`src/rtl/ped_request_ctrl.sv`:
```
// Pedestrian request front end for the traffic controller.
// Each road's push-button is synchronised and debounced. The resulting request is
// latched until the controller acknowledges it. A request is flagged urgent after
// MAX_WAIT one-second ticks. ctrl_enable wakes the controller on demand or in auto mode.
module ped_request_ctrl #(
    parameter int DEB_CYCLES = 4,
    parameter int DEB_BITS   = 20,
    parameter int MAX_WAIT   = 30,
    parameter int WAIT_BITS  = 5
) (
    input  logic       clk,
    input  logic       rst,
    input  logic       tick_1s,
    input  logic [1:0] btn_raw,
    input  logic [1:0] walk_ack,
    input  logic       auto_mode,
    output logic [1:0] req_pending,
    output logic [1:0] urgent,
    output logic       ctrl_enable
);

    typedef enum logic [1:0] {
        IDLE     = 2'd0,
        DEBOUNCE = 2'd1,
        PENDING  = 2'd2,
        SERVED   = 2'd3
    } road_state_e;

    localparam logic [DEB_BITS-1:0]  DEB_LAST = DEB_BITS'(DEB_CYCLES - 1);
    localparam logic [WAIT_BITS-1:0] WAIT_MAX = WAIT_BITS'(MAX_WAIT);

    logic [1:0]           sync_meta_q, sync_meta_d;
    logic [1:0]           sync_q, sync_d;
    road_state_e          state_q [2];
    road_state_e          state_d [2];
    logic [DEB_BITS-1:0]  deb_cnt_q [2];
    logic [DEB_BITS-1:0]  deb_cnt_d [2];
    logic [WAIT_BITS-1:0] wait_cnt_q [2];
    logic [WAIT_BITS-1:0] wait_cnt_d [2];
    logic [1:0]           req_pending_q, req_pending_d;
    logic [1:0]           urgent_q, urgent_d;
    logic                 ctrl_enable_q, ctrl_enable_d;

    // Two-flop synchroniser chain for the raw asynchronous buttons
    always_comb begin
        sync_meta_d = btn_raw;
        sync_d      = sync_meta_q;
    end

    // Per-road request FSM: debounce the press, hold the request, then require a stable release
    always_comb begin
        for (int i = 0; i < 2; i++) begin
            state_d[i]    = state_q[i];
            deb_cnt_d[i]  = deb_cnt_q[i];
            wait_cnt_d[i] = wait_cnt_q[i];
            case (state_q[i])
                IDLE: begin
                    if (sync_q[i]) begin
                        state_d[i]   = DEBOUNCE;
                        deb_cnt_d[i] = DEB_BITS'(1);
                    end
                end
                DEBOUNCE: begin
                    if (!sync_q[i]) begin
                        state_d[i]   = IDLE;
                        deb_cnt_d[i] = '0;
                    end else if (deb_cnt_q[i] == DEB_LAST) begin
                        state_d[i]   = PENDING;
                        deb_cnt_d[i] = '0;
                    end else begin
                        deb_cnt_d[i] = deb_cnt_q[i] + DEB_BITS'(1);
                    end
                end
                PENDING: begin
                    if (walk_ack[i]) begin
                        state_d[i]    = SERVED;
                        wait_cnt_d[i] = '0;
                    end else if (tick_1s && (wait_cnt_q[i] != WAIT_MAX)) begin
                        wait_cnt_d[i] = wait_cnt_q[i] + WAIT_BITS'(1);
                    end
                end
                SERVED: begin
                    if (sync_q[i]) begin
                        deb_cnt_d[i] = '0;
                    end else if (deb_cnt_q[i] == DEB_LAST) begin
                        state_d[i]   = IDLE;
                        deb_cnt_d[i] = '0;
                    end else begin
                        deb_cnt_d[i] = deb_cnt_q[i] + DEB_BITS'(1);
                    end
                end
                default: begin
                    state_d[i]    = IDLE;
                    deb_cnt_d[i]  = '0;
                    wait_cnt_d[i] = '0;
                end
            endcase
        end
    end

    // Registered outputs come from the next state, so they change on the same edge as the FSM
    always_comb begin
        req_pending_d = 2'b00;
        urgent_d      = 2'b00;
        for (int i = 0; i < 2; i++) begin
            req_pending_d[i] = (state_d[i] == PENDING);
            urgent_d[i]      = (state_d[i] == PENDING) && (wait_cnt_d[i] == WAIT_MAX);
        end
        ctrl_enable_d = auto_mode | req_pending_q[0] | req_pending_q[1];
    end

    // State register; reset drops every request immediately
    always_ff @(posedge clk or posedge rst) begin
        if (rst) begin
            sync_meta_q   <= 2'b00;
            sync_q        <= 2'b00;
            for (int i = 0; i < 2; i++) begin
                state_q[i]    <= IDLE;
                deb_cnt_q[i]  <= '0;
                wait_cnt_q[i] <= '0;
            end
            req_pending_q <= 2'b00;
            urgent_q      <= 2'b00;
            ctrl_enable_q <= 1'b0;
        end else begin
            sync_meta_q   <= sync_meta_d;
            sync_q        <= sync_d;
            for (int i = 0; i < 2; i++) begin
                state_q[i]    <= state_d[i];
                deb_cnt_q[i]  <= deb_cnt_d[i];
                wait_cnt_q[i] <= wait_cnt_d[i];
            end
            req_pending_q <= req_pending_d;
            urgent_q      <= urgent_d;
            ctrl_enable_q <= ctrl_enable_d;
        end
    end

    assign req_pending = req_pending_q;
    assign urgent      = urgent_q;
    assign ctrl_enable = ctrl_enable_q;

endmodule
```
`config.mk`:
```
export PLATFORM = ihp-sg13g2
export DESIGN_NAME = ped_request_ctrl
export DESIGN_NICKNAME = d
export VERILOG_FILES = /design/src/rtl/ped_request_ctrl.sv
export SDC_FILE = /design/constraint.sdc
export NUM_CORES = 1
export LEC_CHECK = 0
export ABC_AREA = 0
export BUFFER_PORTS_ARGS = -buffer_cell sg13g2_buf_2
export CAP_MARGIN = 20
export CORE_MARGIN = 24
export CORE_UTILIZATION = 25
export CTS_BUF_LIST = sg13g2_buf_4
export CTS_CLUSTER_SIZE = 6
export DETAILED_ROUTE_END_ITERATION = 8
export SYNTH_ARGS = -nofsm -noshare
export SYNTH_HDL_FRONTEND = slang
export SYNTH_SLANG_ARGS = --single-unit
```
`constraint.sdc`:
```
create_clock -name clk -period 4.02 [get_ports clk]
set_input_delay 0.804 -clock clk [delete_from_list [all_inputs] [get_ports clk]]
set_output_delay 0.804 -clock clk [all_outputs]
set_load 0.05 [all_outputs]
```
* After elaboration in Yosys (flattened, before gate mapping)
Cells that the tools add are included.
** Word-level totals
- Flip-flop bits (word level) :: 63
- Input port bits :: 8
- Output and inout bits :: 5
- Logic and storage cells :: 73
** Operators by class
- $add $sub $neg :: 4
- Equality and inequality tests :: 16
- Multiplexer cells :: 30
- Bitwise operators :: 2
- Reduce and logical (&&, ||, !) cells :: 10
** Operators with widths (count)
- 20-bit two-way mux :: 8
- 20-bit case mux with 3 select lines :: 2
- 20-bit by 1-bit adder with 20-bit output, second input constant :: 2
- 20-bit by 2-bit equality test with 1-bit output, second input constant :: 2
- 5-bit two-way mux :: 6
- 2-bit two-way mux :: 12
- 2-bit case mux with 4 select lines :: 2
- 2-bit equality test, second input constant :: 6
- 5-bit by 1-bit adder with 5-bit output, second input constant :: 2
- 5-bit equality test, second input constant :: 2
- 5-bit != test, second input constant :: 2
- 3-bit nonzero test :: 2
- 2-bit by 1-bit equality test with 1-bit output, second input constant :: 2
- 1-bit logical AND :: 4
- 2-bit zero test :: 2
- 2-bit != test, second input constant :: 2
- 2-bit AND reduction :: 2
- 1-bit bitwise OR :: 2

* Depth between registers and ports, before layout
- Word-level depth :: 7
- Gate-level depth with buffers :: 7
- Mapped depth without buffers :: 5

* Least setup slack after synthesis
No wires, ideal clock.
- Path kind :: input-to-reg
- Start :: in tick_1s
- End :: reg wait_cnt_q[9] (netlist bit)
- Arrival time :: 1.422 ns
- Data required time :: 3.903 ns
- Path slack :: 2.481 ns
- Stages :: 5
- Buffers on the path :: 1
- Cells stage by stage :: buf_1 -> and4_1 -> nand3_1 -> xnor2_1 -> and2_1
** RTL lines
- start, declared :: line 13 : input logic tick_1s,
- end signal, assigned by index :: line 131 : wait_cnt_q[i] <= wait_cnt_d[i];
- end, declared :: line 38 : logic [WAIT_BITS-1:0] wait_cnt_q [2];

* Worst setup path after layout
- Start :: reg deb_cnt_q[20] (netlist bit)
- End :: reg deb_cnt_q[38] (netlist bit)
** Between the ends
- Word-level cells in the longest chain between the ends :: 4
** Ends and longest elaborated chain
- start, declared :: line 36 : logic [DEB_BITS-1:0] deb_cnt_q [2];
- start signal, assigned by index :: line 130 : deb_cnt_q[i] <= deb_cnt_d[i];
- 20-bit by 1-bit adder with 20-bit output or 20-bit by 2-bit equality test with 1-bit output (tied branches)
- 20-bit two-way mux * :: line 67, 85
- 20-bit two-way mux (on tied branches) :: line 83, 64
- 20-bit case mux with 3 select lines * :: line 56 : case (state_q[i])
Mark *: on every way between the ends. The rest lies on a longest branch, timed or not.
A chain may end at the register's enable or synchronous reset.

==> reports/metrics.json <==
{
  "post_synthesis_average_cell_area_um2": 16.7,
  "finish.net_count": 403,
  "max-cap-violations": 0,
  "fin_total_pwr_mw": 1.60,
  "violations": "max-fanout violations",
  "path_class": "flip-flop to flip-flop",
  "final-instance-count-excl-fill": 394,
  "die_y_um": 201,
  "clock-skew-final_ns": 0.00538,
  "netSwitchingPower_mw": 0.387,
  "intPower_mw": 1.21,
  "final_cell_area_um2": 6300,
  "ir_worst_vdd_v": 0.00393,
  "die_width_um": 201,
  "tapcell.inserted": 0,
  "leak_pwr_nw": 1040,
  "synth_top_area_share": 0.524,
  "ys_ff_latch": 63,
  "metal4WireLength_um": 139,
  "final_max_slew_viol_count": 0,
  "total_routed_wire_length_on_the_metal2_layer_um": 5160,
  "flip_flop_and_latch_area_um2": 3090,
  "route.metal3.wl_um": 4010,
  "dp.cells": 376,
  "number_of_cells_traversed_by_the_worst_register_to_register_path": 7,
  "clock_latency_late_sink_ns": 0.28,
  "hold-worst-slack_ns": 0.192,
  "synth_area_leader_cell": "sg13g2_dfrbpq_1",
  "reg2reg_to": "deb_cnt_q[38]$_DFFE_PP0P_",
  "mostFrequentLayoutCell": "sg13g2_dfrbpq_1",
  "postSynthNetCount": 361,
  "post_detailed_placement_half_perimeter_wirelength_um": 6740,
  "final.fill_count": 1529,
  "synth.area.top_cells": "sg13g2_dfrbpq_1 (52%), sg13g2_o21ai_1 (6.6%), sg13g2_a21oi_1 (4.5%), sg13g2_nand3_1 (3.4%), sg13g2_nand2_1 (3.1%)",
  "period_share": 0.389,
  "cts-root-buf": "sg13g2_buf_4",
  "placed_cell_area_um2": 6050,
  "cts_num_sinks": 63,
  "avgRoutedWirePerCell_um": 23.6,
  "first_pass_grt_wire_length_um": 15800,
  "clock_path_buffers": 2,
  "setup_repair_after_global_routing_missed_its_margin": "no",
  "share_seq_of_total_power": 0.628,
  "hold_viol_final": 0,
  "core-area_um2": 22600,
  "via_count": 2637,
  "hold_path_class": "flip-flop to flip-flop",
  "grt_max_degree": 17,
  "cp_max_fo": 8,
  "worst_slew_margin_rel": 0.865,
  "drt_drc_violations_left": 0,
  "timing.rr.start": "deb_cnt_q[20]$_DFFE_PP0P_",
  "cp.arrival_ns": 1.71,
  "tightestPinTransition_ns": 0.339,
  "setup.worst_path.start_class": "flip-flop",
  "ctsHoldBuffers": 0,
  "via_count_of_the_first_global_routing_pass": 2656,
  "area_growth_pct": 7.06,
  "min_period_ns": 1.57,
  "top_level_ports": 13,
  "most-common-layout-cells": "sg13g2_dfrbpq_1 (63), sg13g2_o21ai_1 (43), sg13g2_a21oi_1 (29)",
  "p_per_area_nw_per_um2": 253,
  "total_negative_slack_ns": 0,
  "gr-usage-all-layers": 0.0327,
  "max_fanout_violation_count": 1,
  "timing.critical_path.to_type": "flip-flop",
  "cts.htree.levels": 4,
  "p_comb_frac": 0.186,
  "gp_congestion": 0.438,
  "postSynthCellCount": 353,
  "p_clk_frac": 0.186,
  "detail_route.first_pass.iterations": 4,
  "tritoncts": "built",
  "antenna_cells": 0,
  "netlist_area_um2": 5890,
  "routed_wirelength_um": 9310,
  "drt-initial-drc-count": 109,
  "cts_setup_buffers": 0,
  "ant_nets": 0,
  "design.die.area_um2": 40600,
  "io_buffer_count": 12,
  "worst-r2r-setup-slack_ns": 2.45,
  "start_util": 0.261,
  "synth-seq-area-share": 0.524,
  "outcome": "finished, violations left",
  "final-setup-viol-count": 0,
  "yosys_warnings": 1,
  "power_switching_share": 0.242,
  "timing.critical_path.required_ns": 4.16,
  "drive_above_1_share": 0.0787,
  "gr-total-overflow": 0,
  "resize_count_post_cts": 0,
  "setup.worst_path.start": "deb_cnt_q[20]$_DFFE_PP0P_",
  "multi_input_comb_area_um2": 2610,
  "fp-row-count": 39,
  "via_per_inst": 6.69,
  "grt_antenna_before_repair": 0,
  "crit_end": "deb_cnt_q[38]$_DFFE_PP0P_",
  "cts.clk_slew.worst_paths_ns": 0.04,
  "timing.fmax_mhz": 639,
  "tritoncts.num_buffers": 17,
  "post_synth_num_cell_types": 31
}
## power by group through the flow
stage                     Clock (mW)  Combinational (mW)  Sequential, mW
final                          0.297               0.297            1.00
after floorplan                    0               0.232            1.01
after global placement             0               0.289            1.01
after global routing           0.329               0.339            1.01
after CTS                      0.304               0.300            1.00
after detailed placement           0               0.298            1.01
## kinds of logic (layout without fill, tap and decap cells)
| group | count (synthesis) | after routing | share of synthesized area |
|---|---|---|---|
| buffers and inverters | 27 | 68 | 0.0330 |
| flip-flops | 63 | 63 | 0.524 |
| AO/OA/AOI/OAI | 83 | 83 | 0.134 |
| multiplexers | 2 | 2 | 0.00617 |
| AND/OR/NAND/NOR | 157 | 157 | 0.251 |
| XOR/XNOR | 21 | 21 | 0.0518 |
## flip-flops by register name, summed over array words and instances, names as in the netlist
| signal | cells |
|---|---|
| req_pending | 2 |
| state_q | 4 |
| sync_d | 2 |
| sync_q | 2 |
| ctrl_enable | 1 |
| wait_cnt_q | 10 |
| urgent | 2 |
| deb_cnt_q | 40 |
## worst min path at each step
stage	startpoint	endpoint	slack [ns]	cells past startpoint
detailed placement	sync_d[0]$_DFF_PP0_	sync_q[0]$_DFF_PP0_	0.18	0
finish	sync_d[0]$_DFF_PP0_	sync_q[0]$_DFF_PP0_	0.19	0
floorplan	sync_d[0]$_DFF_PP0_	sync_q[0]$_DFF_PP0_	0.18	0
CTS	sync_d[0]$_DFF_PP0_	sync_q[0]$_DFF_PP0_	0.19	0
global placement	sync_d[1]$_DFF_PP0_	sync_q[1]$_DFF_PP0_	0.19	0
global route	sync_d[0]$_DFF_PP0_	sync_q[0]$_DFF_PP0_	0.20	0
## critical path: stages (launching register included)
cell and delay (ns):
sg13g2_dfrbpq_1 0.22, sg13g2_buf_1 0.13, sg13g2_nand4_1 0.24, sg13g2_nor4_2 0.23, sg13g2_buf_1 0.21, sg13g2_and3_2 0.22, sg13g2_nand4_1 0.12, sg13g2_o21ai_1 0.06
## cells in the mapped netlist
| cell | count |
|---|---|
| sg13g2_a21oi_1 | 29 |
| sg13g2_mux2_1 | 2 |
| sg13g2_dfrbpq_1 | 63 |
| sg13g2_a22oi_1 | 4 |
| sg13g2_nor4_1 | 8 |
| sg13g2_and2_1 | 11 |
| sg13g2_and3_1 | 5 |
| sg13g2_inv_1 | 15 |
| sg13g2_o21ai_1 | 43 |
| sg13g2_nand4_1 | 15 |
| sg13g2_nor2b_1 | 10 |
| sg13g2_or2_1 | 1 |
| sg13g2_nor4_2 | 1 |
| sg13g2_nand2b_1 | 8 |
| sg13g2_buf_1 | 9 |
| sg13g2_nand2_1 | 25 |
| sg13g2_a221oi_1 | 1 |
| sg13g2_buf_2 | 1 |
| sg13g2_buf_4 | 1 |
| sg13g2_and4_1 | 5 |
| sg13g2_xnor2_1 | 9 |
| sg13g2_xor2_1 | 12 |
| sg13g2_nor2_1 | 25 |
| sg13g2_and3_2 | 1 |
| sg13g2_nand3b_1 | 2 |
| sg13g2_buf_8 | 1 |
| sg13g2_nor3_1 | 10 |
| sg13g2_a21o_1 | 6 |
| sg13g2_or4_1 | 2 |
| sg13g2_or3_1 | 6 |
| sg13g2_nand3_1 | 22 |
## per-stage QoR
step,setup slack [ns],util
6_report,2.45,0.279
5_1_grt,2.38,0.279
4_1_cts,2.48,0.279
3_5_place_dp,2.20,0.268
3_3_place_gp,2.22,0.268
2_1_floorplan,1.90,-
## area by class of cell
cell class,instances,share of cell area
clock inverters,1,0.000864
clock buffers,17,0.0392
repair buffers,35,0.0438
multi-input cells,263,0.413
inverters,15,0.0130
flip-flops and latches,63,0.490
## layer usage
metal,GRT usage,vias to the layer above,share of wire
Metal1,-,1383,-
Metal3,0.0496,42,0.43
Metal2,0.0849,1212,0.55
Metal5,0,-,0
Metal4,0,0,0.015
No activity file was read; power rests on OpenSTA's default activity.
